[config.mk]
export PLATFORM = ihp-sg13g2
export DESIGN_NAME = regfile_wb_arbiter
export DESIGN_NICKNAME = d
export VERILOG_FILES = /design/src/rtl/regfile_wb_arbiter.sv
export SDC_FILE = /design/constraint.sdc
export NUM_CORES = 1
export LEC_CHECK = 0
export BUFFER_PORTS_ARGS = -buffer_cell sg13g2_buf_2
export CELL_PAD_IN_SITES_DETAIL_PLACEMENT = 0
export CELL_PAD_IN_SITES_GLOBAL_PLACEMENT = 1
export CORE_ASPECT_RATIO = 0.7
export CORE_MARGIN = 22
export CORE_UTILIZATION = 42
export CTS_BUF_LIST = sg13g2_buf_4
export DETAILED_ROUTE_END_ITERATION = 8
export GPL_ROUTABILITY_DRIVEN = 0
export PLACE_DENSITY_LB_ADDON = 0.1
export SYNTH_ARGS = -nofsm -noshare
export SYNTH_HDL_FRONTEND = slang
export SYNTH_SLANG_ARGS = --single-unit
[constraint.sdc]
create_clock -name clk -period 3.2 [get_ports clk]
set_input_delay 0.32 -clock clk [delete_from_list [all_inputs] [get_ports clk]]
set_output_delay 0.32 -clock clk [all_outputs]
set_load 0.005 [all_outputs]
[src/rtl/regfile_wb_arbiter.sv]
// Regfile write-port arbiter between primary writeback (A) and the M-extension unit (B),
// with a busy scoreboard of outstanding M-op destinations and B anti-starvation.
module regfile_wb_arbiter #(
  parameter int unsigned STARVE_LIMIT = 4
) (
  input  logic        clk,
  input  logic        rst,
  input  logic        a_valid,
  input  logic [4:0]  a_rd,
  input  logic [31:0] a_data,
  output logic        a_ready,
  input  logic        b_valid,
  input  logic [4:0]  b_rd,
  input  logic [31:0] b_data,
  output logic        b_ready,
  input  logic        iss_valid,
  input  logic [4:0]  iss_rd,
  output logic        iss_ready,
  input  logic [4:0]  chk_rs1,
  input  logic [4:0]  chk_rs2,
  input  logic [4:0]  chk_rd,
  output logic        hazard,
  output logic        reg_write,
  output logic [4:0]  rd,
  output logic [31:0] wd,
  output logic [5:0]  busy_cnt
);

  localparam logic [3:0] STARVE_TC = 4'(STARVE_LIMIT - 1);

  logic [31:0] busy, busy_next;
  logic [3:0]  wait_cnt, wait_cnt_next;
  logic        force_b, force_b_next;
  logic        a_grant, b_grant;
  logic        b_clears_iss;
  logic [5:0]  pop;

  always_comb begin
    a_grant = a_valid & ~force_b & ~rst;
    b_grant = b_valid & (force_b | ~a_valid) & ~rst;
    a_ready = a_grant;
    b_ready = b_grant;
  end

  always_comb begin
    reg_write = 1'b0;
    rd        = 5'd0;
    wd        = 32'd0;
    if (a_grant) begin
      rd        = a_rd;
      wd        = a_data;
      reg_write = (a_rd != 5'd0);
    end else if (b_grant) begin
      rd        = b_rd;
      wd        = b_data;
      reg_write = (b_rd != 5'd0);
    end
  end

  // A clear landing on the same register lets a back-to-back issue through.
  always_comb begin
    b_clears_iss = b_grant & (b_rd == iss_rd);
    iss_ready    = iss_valid & ~rst & ((iss_rd == 5'd0) | ~busy[iss_rd] | b_clears_iss);
  end

  always_comb begin
    busy_next = busy;
    if (b_grant && (b_rd != 5'd0))
      busy_next[b_rd] = 1'b0;
    if (iss_ready && (iss_rd != 5'd0))
      busy_next[iss_rd] = 1'b1;
    busy_next[0] = 1'b0;
  end

  always_comb begin
    wait_cnt_next = wait_cnt;
    force_b_next  = force_b;
    if (!b_valid || b_grant)
      wait_cnt_next = 4'd0;
    else if (wait_cnt != 4'd15)
      wait_cnt_next = wait_cnt + 4'd1;
    if (b_grant)
      force_b_next = 1'b0;
    else if (b_valid && (wait_cnt == STARVE_TC))
      force_b_next = 1'b1;
  end

  always_ff @(posedge clk or posedge rst) begin
    if (rst) begin
      busy     <= 32'd0;
      wait_cnt <= 4'd0;
      force_b  <= 1'b0;
    end else begin
      busy     <= busy_next;
      wait_cnt <= wait_cnt_next;
      force_b  <= force_b_next;
    end
  end

  // Registered view only: a clear in flight still shows as a hazard this cycle.
  always_comb begin
    hazard = ~rst & (busy[chk_rs1] | busy[chk_rs2] | busy[chk_rd]);
    pop    = 6'd0;
    for (int i = 0; i < 32; i++)
      pop = pop + 6'(busy[i]);
    busy_cnt = rst ? 6'd0 : pop;
  end

endmodule
* Yosys cells after proc, flatten, opt, wreduce, memory -nomap -nowiden
Cells that the tools add are included.
** Storage, ports and cells
- Register bits after elaboration :: 36
- Bits in latches :: 0
- Bits in writable memories :: 0
- Bits in read-only memories :: 0
- Input bits :: 99
- Output and inout bits :: 48
- Logic and storage cells :: 102
- Memories kept :: 0
** Cells by class
- $add $sub $neg :: 31
- $mul :: 0
- Divide/modulo/power cells :: 0
- $lt $le $gt $ge :: 7
- Equality and inequality tests :: 3
- Shifts and indexed selects :: 0
- Muxes and demuxes :: 25
- Bitwise operators :: 20
- Reduce and logical (&&, ||, !) cells :: 13
** Operators by type and width (count)
- adder 6 x 1 -> 6 bit :: 25
- 2-to-1 mux 32 bit :: 4
- bitwise AND 32 bit :: 1
- NOT 32 bit :: 1
- OR 32 bit :: 1
- less-than comparator 5 x 6 -> 1 bit, second input constant :: 5
- binary-select mux 1 bit (select 5 bit) :: 4
- nonzero test 5 bit :: 3
- demux 1 bit (select 5 bit) :: 2
- >= comparator 5 x 1 -> 1 bit, second input constant :: 2
- 2-to-1 mux 1 bit :: 10
- 2-to-1 mux 5 bit :: 2
- bitwise AND 1 bit :: 8
- 2-to-1 mux 4 bit :: 2
- adder 5 x 1 -> 6 bit :: 1
- 2-to-1 mux 6 bit :: 1
- adder 4 x 1 -> 5 bit :: 1
- == test 5 bit :: 1
- logical AND 1 bit :: 5
- logical NOT 5 bit :: 1
- OR 1 bit :: 5
- adder 3 x 1 -> 4 bit :: 1
- adder 4 x 1 -> 4 bit, second input constant :: 1
- == test 4 x 2 -> 1 bit, second input constant :: 1
- other kinds (7) :: 11

* Logic depth before layout (Yosys ltp)
Gate-level depths: netlist of run 1.
- Depth in word-level cells :: 31
- Gate-level depth with buffers :: 14
- Mapped depth without buffers :: 13

* Least setup slack after synthesis of run 1
No wires, ideal clock.
- Kind :: register to output
- Start point :: reg busy[10]
- End point :: out busy_cnt[3]
- Arrival :: 2.265 ns
- Data required time :: 2.880 ns
- Path slack :: 0.615 ns
- Stages on the path, launching flop included :: 15
- Buffers on the path :: 1
- Cell sequence :: dfrbpq_1 buf_4 xor2_1 xnor2_1 xnor2_1 xnor2_1 xnor2_1 mux2_1 nor4_1 o21ai_1 xor2_1 a221oi_1 nor4_2 a21o_2 mux2_1
** Between the ends
- Longest elaborated chain between the ends :: 23
** RTL lines
- start: declaration :: RTL line 31 : logic [31:0] busy, busy_next;
- start signal: assignment :: RTL line 94 : busy <= busy_next;
- adder 6 x 1 -> 6 bit (22 in series) :: RTL line 105 : pop = pop + 6'(busy[i]);
- 2-to-1 mux 6 bit :: RTL line 106 : busy_cnt = rst ? 6'd0 : pop;
- end: declaration :: RTL line 26 : output logic [5:0] busy_cnt
No other way between the ends.

* Worst setup path in the final report of run 1
- Start point :: reg busy[16]
- End point :: out busy_cnt[3]
** Between the ends
- Longest elaborated chain between the ends :: 17
** RTL lines (RTL line)
- adder 6 x 1 -> 6 bit (16 in series) :: 105
- 2-to-1 mux 6 bit :: 106
No other way between the ends.

==> results of run 1 <==
## how the worst min path moves through the flow
stage | startpoint | to | slack (ns) | depth (start not counted)
2_1_floorplan | force_b | force_b | 0.26 | 2
3_3_place_gp | force_b | force_b | 0.27 | 2
3_5_place_dp | force_b | force_b | 0.29 | 2
4_1_cts | b_valid | force_b | 0.30 | 3
5_1_grt | b_valid | wait_cnt[0] | 0.30 | 3
6_report | force_b | force_b | 0.29 | 2
## power by group through the flow
stage               sequential [mW]  clock (mW)  combinational [mW]
CTS                           0.823       0.217                3.15
detailed placement            0.830           0                3.13
finish                        0.828       0.219                3.54
global route                  0.840       0.234                3.94
global placement              0.825           0                3.06
floorplan                     0.743           0                2.41
## repair_timing
action / 4_1_cts / 5_1_grt
resized for setup: 0 / 9
pin swaps: 1 / 15
hold buffers: 0 / 0
setup buffers: 2 / 18
setup endpoints to repair: 2 / 4
cloned: 0 / 0
## worst reg2reg max path: cells and delay by family (launching register included)
family          cells  stage delay, ns
flops               1            0.25
mux                 1            0.23
compound gates      1            0.21
simple gates        6            1.25
buf+inv             1            0.17
## placed cells by master (no fill, tap or decap)
cell type  netlist  layout
o21ai_1         87      87
xor2_1          14      14
mux2_1          12      12
a21oi_1         21      21
or4_1            2       2
nor2b_1          9       9
nor4_2           1       2
nand3_1         16      16
dfrbpq_2         0       7
tielo            1       1
and2_1          12      12
inv_1           46      50
and3_1           1       1
buf_1           61      64
a221oi_1         5       5
buf_4            4       9
or2_1           12      12
a21o_1           7       7
nor2_1          37      37
nand3b_1         6       6
xnor2_1         40      40
nor3_1           6       6
nand2_1         39      39
and4_1           1       1
mux4_1          34      34
nand4_1          5       5
a21o_2           2       2
nand2b_1        15      15
a22oi_1         43      43
buf_2            5     150
dfrbpq_1        36      29
nor4_1           6       5
## flip-flops by register name (all words and copies together) (netlist names)
register and count:
busy 31, wait_cnt 4, force_b 1
## logic make-up (layout without fill, tap and decap cells)
family                 after synthesis  after routing  synth area share [%]
XOR/XNOR                            54             54                 9.845
multiplexers                        46             46                 19.01
flip-flops                          36             36                 22.15
other                                1              1               0.09116
AND/OR/NAND/NOR                    168            168                 18.35
buffers and inverters              116            273                 10.00
AO/OA/AOI/OAI                      165            165                 20.56
## layer usage
layer / vias up / GRT usage [%] / share of wire, %
Metal1: 2425 / - / -
Metal3: 141 / 15.01 / 46
Metal2: 2225 / 21.55 / 51
Metal4: 4 / 0 / 3.1
Metal5: - / 0 / 0.070
## final cells by class
class,instances,area share (%)
Clock inverter,4,0.2312
Tie cell,1,0.07706
Timing Repair Buffer,214,19.38
Multi-Input combinational cell,433,57.41
Clock buffer,9,1.387
Inverter,46,2.658
Sequential cell,36,18.86
==> out/qor.yml, run 1 <==
final_layout:
  final_area_sq_um: 9419
  seq_area_sq_um: 1776
  fin_cells: 743
  area_growth_pct: 18.27
  multiInputGateArea_sq_um: 5407
  num_antenna_cells: 0
  nNetsFinal: 840
  layout-drive-gt1-share_pct: 22.88
  fill_cells: 1120
  fin_util_pct: 50.59
detailed_routing:
  ant_nets: 0
  num_vias: 4795
  drt_iter0_drc: 229
  wl_metal4_microns: 705
  wl_per_cell_microns: 30.80
  drt_wl_total_microns: 22890
  drt-pass1-iter-count: 5
  drt-vias-per-instance: 6.454
  dr_wl_metal3_microns: 10450
  drc: 0
  metal2_length_microns: 11710
worst_setup_path:
  crit_path_start: "busy[16]"
  cp-end-kind: "primary output"
  cp.required_ns: 2.88
  cp.arrival_ns: 2.70
  r2r_end: "busy[18]"
  crit_family: "XOR/XNOR gates"
  cp_slowest_cell: "dfrbpq_1"
  cp.depth: 16
  max_stage_delay_ns: 0.29
  endpoint: "busy_cnt[3]"
  critical_path_peak_fanout: 8
  path_class: "reg2out"
  crit_chain: "xnor2_1, xnor2_1, xnor2_1, xnor2_1, xnor2_1, buf_2, a21oi_1, nor4_1, o21ai_1, xor2_1, buf_1, nor2_1, nor4_2, a21o_2, mux2_1, buf_2"
  cp-start-kind: "flop"
  cpMostUsedCell: "xnor2_1"
  rr_worst_depth: 9
  r2r-start: "busy[23]"
  r2r_slack_ns: 0.94
  cp.buffers_inverters: 3
placement:
  io_buffers: 145
  place_ws_ns: 0.1703
  placed_area_sq_um: 9090
  placedCellCount: 710
  hpwlAfterDp_microns: 18970
timing:
  drv_fanout: 0
  setup_ws_ns: 0.1838
  finalHoldViolCount: 0
  timing.final.crit_period_ns: 3.016
  fmax_mhz: 331.5
  slew_viol_final: 0
  tightest_slew_ns: 0.4535
  setup_viol: 0
  post-route-period-util_pct: 94.26
  skew_ns: 0.007542
  setup_tns_ns: 0
  worst_hold_slack_ns: 0.2935
  relSlewSlack_pct: 81.91
logic_synthesis:
  synth_ff_type: "dfrbpq_1"
  yosysWarnings: 1
  synth.most_common_cell: "o21ai_1"
  synth_area_per_cell_sq_um: 13.59
  syn_area_sq_um: 7963
  netlist.area_leader.share_pct: 22.15
  syn_nets: 685
  ys_types: 31
  synthCells: 586
  synthTopCellsByArea: "dfrbpq_1 (22%), mux4_1 (16%), o21ai_1 (9.9%)"
  ys_top_cells_by_count: "o21ai_1 (87), buf_1 (61), inv_1 (46), a22oi_1 (43), xnor2_1 (40)"
  yosysTopAreaCell: "dfrbpq_1"
  yosysSeqAreaShare_pct: 22.15
  ys_ff_latch: 36
global_routing:
  first_global_vias: 4655
  overflow: 0
  track_usage_pct: 8.989
  antenna_found_initial: 0
  grt_pass1_wl_microns: 34040
  grt_max_degree: 9
floorplanning:
  num_io_pins: 147
  fp.coreArea_sq_um: 18620
  rows: 30
  die_h_microns: 159.2
  die-area_sq_um: 33210
  die_x_microns: 208.6
  start_util_pct: 42.78
  tap_cells: 0
clocking:
  clk_pin_slew_ns: 0.04
  root_buffer: "buf_4"
  clkLatencyLatePin_ns: 0.23
  cts-buffers-inserted: 9
  cts.sinks: 36
  cts_tree: "done"
  cts_buffer_depth: 2
  htree_levels: 3
power:
  switchingPower_mw: 1.988
  vdd_ir_drop_max_v: 0.01294
  power_mw: 4.592
  power_frac_seq_pct: 18.0
  p_sw_share_pct: 43.29
  powerDensity_nw_per_um2: 487.6
  clockPowerShare_pct: 4.8
  p_int_mw: 2.604
  power_leakage_nw: 621.6
  combPwrFrac_pct: 77.2
hold_path:
  hold_class: "reg2reg"
run:
  max-cap-violations: 0
status:
  status: "completed"
Power figures use the tool's default switching activity.
==> run 2, diff against run 1 <==
--- a/config.mk
+++ b/config.mk
@@ -14,6 +14,7 @@
 export CTS_BUF_LIST = sg13g2_buf_4
 export DETAILED_ROUTE_END_ITERATION = 8
 export GPL_ROUTABILITY_DRIVEN = 0
+export MAX_ROUTING_LAYER = Metal4
 export PLACE_DENSITY_LB_ADDON = 0.1
 export SYNTH_ARGS = -nofsm -noshare
 export SYNTH_HDL_FRONTEND = slang
==> out/qor.yml, run 2 (synthesized netlist as in run 1, its figures left out) <==
status:
  status: "completed"  # unchanged
final_layout:
  top_register: "busy"  # unchanged
  fill_cells: 1118  # was 1,120
  largest_register_ffs: 31  # unchanged
  seq_area_sq_um: 1773  # was 1776 sq um
  area_growth_pct: 18.25  # was 18.27%
  final_cell_mix: "buf_2 (151), o21ai_1 (87), buf_1 (63)"  # was buf_2 (150), o21ai_1 (87), buf_1 (64)
  multiInputGateArea_sq_um: 5407  # unchanged
  num_antenna_cells: 0  # unchanged
  largestRegisters: "busy (31), wait_cnt (4), force_b (1)"  # unchanged
  nNetsFinal: 840  # unchanged
  layout-drive-gt1-share_pct: 22.75  # was 22.88%
  final_area_sq_um: 9417  # was 9419 sq um
  final_common_cell: "buf_2"  # unchanged
detailed_routing:
  drt_iter0_drc: 251  # was 229
  ant_nets: 0  # unchanged
  drt-vias-per-instance: 6.474  # was 6.454
  drt_wl_total_microns: 22960  # was 22,890 microns
  wl_per_cell_microns: 30.90  # was 30.80 microns
  drc: 0  # unchanged
  num_vias: 4810  # was 4,795
  drt-pass1-iter-count: 5  # unchanged
floorplanning:
  tap_cells: 0  # unchanged
  die_h_microns: 159.2  # unchanged
  rows: 30  # unchanged
  fp.coreArea_sq_um: 18620  # unchanged
  die-area_sq_um: 33210  # unchanged
  start_util_pct: 42.78  # unchanged
  num_io_pins: 147  # unchanged
  die_x_microns: 208.6  # unchanged
worst_setup_path:
  crit_chain: "xnor2_1, xnor2_1, xnor2_1, buf_2, xnor2_1, xnor2_1, buf_2, buf_1, nor4_1, nor4_1, o21ai_1, xor2_1, buf_1, nor2_1, nor4_2, a21o_2, mux2_1, buf_2"  # was xnor2_1, xnor2_1, xnor2_1, xnor2_1, xnor2_1, buf_2, a21oi_1, nor4_1, o21ai_1, xor2_1, buf_1, nor2_1, nor4_2, a21o_2, mux2_1, buf_2
  endpoint: "busy_cnt[3]"  # unchanged
  r2r_end: "busy[18]"  # unchanged
  cp-start-kind: "flop"  # unchanged
  r2r_slack_ns: 0.94  # about the same
  rr_worst_depth: 9  # unchanged
  cpMostUsedCell: "xnor2_1"  # unchanged
  cp-end-kind: "primary output"  # unchanged
  cp_slowest_cell: "dfrbpq_1"  # unchanged
  cp.arrival_ns: 2.69  # was 2.70 ns
  path_class: "reg2out"  # unchanged
  max_stage_delay_ns: 0.24  # was 0.29 ns
  r2r-start: "busy[11]"  # was busy[23]
  crit_path_start: "busy[2]"  # was busy[16]
  cp.required_ns: 2.88  # about the same
  critical_path_peak_fanout: 6  # was 8
timing:
  timing.final.crit_period_ns: 3.007  # was 3.016 ns
  slew_viol_final: 0  # unchanged
  drv_fanout: 0  # unchanged
  worst_hold_slack_ns: 0.2946  # was 0.2935 ns
  finalHoldViolCount: 0  # unchanged
  setup_tns_ns: 0  # unchanged
  setup_viol: 0  # unchanged
  post-route-period-util_pct: 93.95  # was 94.26%
  tightest_slew_ns: 0.4799  # was 0.4535 ns
  relSlewSlack_pct: 80.86  # was 81.91%
  skew_ns: 0.008606  # was 0.007542 ns
  fmax_mhz: 332.6  # was 331.5 MHz
global_routing:
  overflow: 0  # unchanged
  track_usage_pct: 12.40  # was 8.989%
  grt_max_degree: 9  # unchanged
  antenna_found_initial: 0  # unchanged
  grt_pass1_wl_microns: 34020  # was 34,040 microns
  first_global_vias: 4706  # was 4,655
clocking:
  clk_pin_slew_ns: 0.05  # was 0.04 ns
  htree_levels: 3  # unchanged
  cts_buffer_depth: 2  # unchanged
  cts_tree: "done"  # unchanged
  cts.sinks: 36  # unchanged
  cts-buffers-inserted: 9  # unchanged
  clkLatencyLatePin_ns: 0.23  # about the same
  root_buffer: "buf_4"  # unchanged
power:
  powerDensity_nw_per_um2: 490.3  # was 487.6 nW/um^2
  power_leakage_nw: 621.9  # was 621.6 nW
  vdd_ir_drop_max_v: 0.01302  # was 0.01294 V
  power_mw: 4.617  # was 4.592 mW
placement:
  placed_area_sq_um: 9090  # unchanged
  hpwlAfterDp_microns: 18970  # unchanged
  io_buffers: 145  # unchanged
hold_path:
  hp-start: "force_b"  # unchanged
  hold_class: "reg2reg"  # unchanged
run:
  max-cap-violations: 0  # unchanged
[run 2: changes by cell type in the layout (fill, tap and decap cells not counted)]
cell / delta
buf_2: +1
buf_1: -1
dfrbpq_1: +2
dfrbpq_2: -2
[run 2: final cells by class]
| cell class | count | area share (%) |
|---|---|---|
| tie cells | 1 | 0.07707 |
| multi-input cells | 433 | 57.42 |
| inverters | 46 | 2.659 |
| clock buffers | 9 | 1.387 |
| flip-flops and latches | 36 | 18.82 |
| repair buffers | 214 | 19.40 |
| clock inverters | 4 | 0.2312 |
[run 2: worst max-delay path: cells and delay by family (launching register included)]
kind | cells | cell delay, ns
AND/OR/NAND/NOR | 4 | 0.35
buffers and inverters | 5 | 0.55
flip-flops | 1 | 0.24
AO/OA/AOI/OAI | 2 | 0.24
XOR/XNOR | 6 | 0.92
multiplexers | 1 | 0.16
[run 2: timing repair]
item	in CTS	in global routing
cloned	0	0
hold buffers	0	0
endpoints found under the setup margin	2	4
setup buffers	2	18
gates resized for setup	0	7
pin swaps	1	15
[run 2: worst min-delay path by stage]
| stage | endpoint | depth (start not counted) |
|---|---|---|
| after floorplan | force_b | 2 |
| after global placement | force_b | 2 |
| after detailed placement | force_b | 2 |
| after CTS | force_b | 3 |
| after global routing | wait_cnt[0] | 3 |
| final | force_b | 2 |
[run 2: metal layers]
metal   up-vias  global-route usage [%]  wire length [microns]
Metal1     2423                       -                      -
Metal2     2261                   21.54                  11860
Metal3      126                   15.01                  10430
Metal4        0                       0                    660
Metal5        -                       -                      0
[run 2: through the flow]
stage,setup WS [ns],cells,utilization (%)
after floorplan,0.6148,586,-
after global placement,0.2527,710,48.83
after detailed placement,0.1703,710,48.83
after CTS,0.01373,725,49.74
after global routing,-0.05139,743,50.58
final,0.1935,743,50.58
[run 2: where the power goes]
group	internal, mW	switching (mW)
logic	1.79	1.78
clock network	0.107	0.112
registers	0.722	0.106
total	2.61	2.00
==> run 3, diff against run 2 <==
--- a/config.mk
+++ b/config.mk
@@ -8,7 +8,7 @@
 export BUFFER_PORTS_ARGS = -buffer_cell sg13g2_buf_2
 export CELL_PAD_IN_SITES_DETAIL_PLACEMENT = 0
 export CELL_PAD_IN_SITES_GLOBAL_PLACEMENT = 1
-export CORE_ASPECT_RATIO = 0.7
+export CORE_ASPECT_RATIO = 1.4
 export CORE_MARGIN = 22
 export CORE_UTILIZATION = 42
 export CTS_BUF_LIST = sg13g2_buf_4
==> out/qor.yml, run 3 (synthesized netlist as in run 1, its figures left out) <==
floorplanning:
  start_util_pct: 43.18  # was 42.78%
  fp.coreArea_sq_um: 18440  # was 18,620 sq um
  tap_cells: 0  # unchanged
  num_io_pins: 147  # unchanged
  rows: 42  # was 30
  die_x_microns: 160.4  # was 208.6 microns
  die_h_microns: 206.9  # was 159.2 microns
  die-area_sq_um: 33190  # was 33,210 sq um
detailed_routing:
  wl_per_cell_microns: 30.98  # was 30.90 microns
  drt_iter0_drc: 252  # was 251
  num_vias: 4779  # was 4,810
  drt-pass1-iter-count: 4  # was 5
  ant_nets: 0  # unchanged
  drt_wl_total_microns: 22740  # was 22,960 microns
  drt-vias-per-instance: 6.511  # was 6.474
  drc: 0  # unchanged
placement:
  place_ws_ns: 0.2929  # was 0.1703 ns
  hpwlAfterDp_microns: 18850  # was 18,970 microns
  placed_area_sq_um: 9085  # was 9090 sq um
  io_buffers: 145  # unchanged
worst_setup_path:
  cp-end-kind: "primary output"  # unchanged
  r2r_end: "busy[19]"  # was busy[18]
  cp-start-kind: "flop"  # unchanged
  critical_path_peak_fanout: 7  # was 6
  r2r_slack_ns: 1.02  # was 0.94 ns
  path_class: "reg2out"  # unchanged
  r2r-start: "busy[6]"  # was busy[11]
  cp.required_ns: 2.88  # about the same
  cp.arrival_ns: 2.64  # was 2.69 ns
  rr_worst_depth: 9  # unchanged
final_layout:
  final_cell_mix: "buf_2 (152), o21ai_1 (87), buf_1 (53)"  # was buf_2 (151), o21ai_1 (87), buf_1 (63)
  num_antenna_cells: 0  # unchanged
  layout-drive-gt1-share_pct: 22.89  # was 22.75%
  fill_cells: 1134  # was 1,118
  top_register: "busy"  # unchanged
  multiInputGateArea_sq_um: 5396  # was 5407 sq um
  seq_area_sq_um: 1771  # was 1773 sq um
  largestRegisters: "busy (31), wait_cnt (4), force_b (1)"  # unchanged
  final_common_cell: "buf_2"  # unchanged
  final_area_sq_um: 9341  # was 9417 sq um
  largest_register_ffs: 31  # unchanged
  area_growth_pct: 17.29  # was 18.25%
  nNetsFinal: 831  # was 840
power:
  p_int_mw: 2.509  # was 2.614 mW
  power_frac_seq_pct: 19.0  # was 17.9%
  clockPowerShare_pct: 4.9  # was 4.8%
  switchingPower_mw: 1.851  # was 2.002 mW
  power_leakage_nw: 608.9  # was 621.9 nW
  powerDensity_nw_per_um2: 466.9  # was 490.3 nW/um^2
  combPwrFrac_pct: 76.1  # was 77.3%
  vdd_ir_drop_max_v: 0.02407  # was 0.01302 V
  p_sw_share_pct: 42.44  # was 43.36%
  power_mw: 4.361  # was 4.617 mW
timing:
  setup_viol: 0  # unchanged
  timing.final.crit_period_ns: 2.955  # was 3.007 ns
  worst_hold_slack_ns: 0.2972  # was 0.2946 ns
  finalHoldViolCount: 0  # unchanged
  slew_viol_final: 0  # unchanged
  setup_ws_ns: 0.2448  # was 0.1935 ns
  skew_ns: 0.004745  # was 0.008606 ns
  fmax_mhz: 338.4  # was 332.6 MHz
  drv_fanout: 0  # unchanged
  post-route-period-util_pct: 92.35  # was 93.95%
  setup_tns_ns: 0  # unchanged
  tightest_slew_ns: 0.4076  # was 0.4799 ns
  relSlewSlack_pct: 83.74  # was 80.86%
clocking:
  cts-buffers-inserted: 9  # unchanged
  htree_levels: 3  # unchanged
  cts_buffer_depth: 2  # unchanged
  clkLatencyLatePin_ns: 0.23  # about the same
  cts_tree: "done"  # unchanged
  root_buffer: "buf_4"  # unchanged
  clk_pin_slew_ns: 0.04  # was 0.05 ns
  cts.sinks: 36  # unchanged
  cts_hold_buf: 0  # unchanged
hold_path:
  hold_class: "reg2reg"  # unchanged
  min_to: "force_b"  # unchanged
  hp-start: "force_b"  # unchanged
  hold_depth: 2  # unchanged
global_routing:
  track_usage_pct: 12.85  # was 12.40%
  grt_max_degree: 9  # unchanged
  first_global_vias: 4827  # was 4,706
  overflow: 0  # unchanged
  antenna_found_initial: 0  # unchanged
  grt_pass1_wl_microns: 34140  # was 34,020 microns
status:
  status: "completed"  # unchanged
run:
  max-cap-violations: 0  # unchanged
run 3: cell types whose count changed in the layout (fill, tap and decap cells not counted):
cell and change:
nor4_1 +1, nor4_2 -1, buf_1 -10, dfrbpq_2 -1, buf_2 +1, dfrbpq_1 +1
run 3: worst max path at each step:
stage / start / to / slack, ns / cells past startpoint
floorplan: busy[10] / busy_cnt[3] / 0.61 / 14
global placement: busy[24] / busy_cnt[3] / 0.34 / 13
detailed placement: busy[24] / busy_cnt[3] / 0.29 / 13
CTS: busy[26] / busy_cnt[3] / 0.03 / 13
global route: busy[2] / busy_cnt[4] / -0.01 / 15
finish: busy[2] / busy_cnt[3] / 0.24 / 16
run 3: per-layer routing:
layer / GRT usage (%) / vias to the layer above / wire (microns)
Metal4: 0.7114 / 0 / 1044
Metal2: 23.13 / 2232 / 11290
Metal5: - / - / 0
Metal1: - / 2410 / -
Metal3: 14.26 / 137 / 10410
run 3: repair_timing:
| action | in CTS | in global routing |
|---|---|---|
| resized for setup | 0 | 5 |
| setup endpoints to repair | 0 | 3 |
| setup buffers | 0 | 12 |
run 3: layout make-up:
cell class,instances,share of cell area [%]
multi-input combinational,433,57.77
sequential,36,18.96
tie,1,0.07770
inverter,46,2.681
timing repair buffer,205,18.88
clock inverter,4,0.2331
clock buffer,9,1.399
run 3: critical path, stage by stage, from the launching register on:
cell      delay (ns)
dfrbpq_1        0.25
xnor2_1         0.13
xnor2_1         0.15
xnor2_1         0.22
xnor2_1         0.17
xnor2_1         0.15
buf_2           0.15
a21oi_1         0.08
nor4_1          0.17
o21ai_1         0.09
xor2_1          0.12
buf_2           0.11
a21oi_1         0.04
nor4_2          0.19
a21o_2          0.16
mux2_1          0.16
buf_2           0.08
run 3: power groups by stage:
stage                     clock network (mW)  logic [mW]  registers, mW
final                                  0.215        3.32          0.828
after global routing                   0.241        3.64          0.841
after CTS                              0.219        3.07          0.825
after detailed placement                   0        3.07          0.832
after global placement                     0        3.02          0.826
after floorplan                            0        2.41          0.743
run 3: stage by stage:
stage / cells / utilization (%)
after floorplan: 586 / -
after global placement: 709 / 49.26
after detailed placement: 709 / 49.26
after CTS: 722 / 50.09
after global routing: 734 / 50.65
final: 734 / 50.65
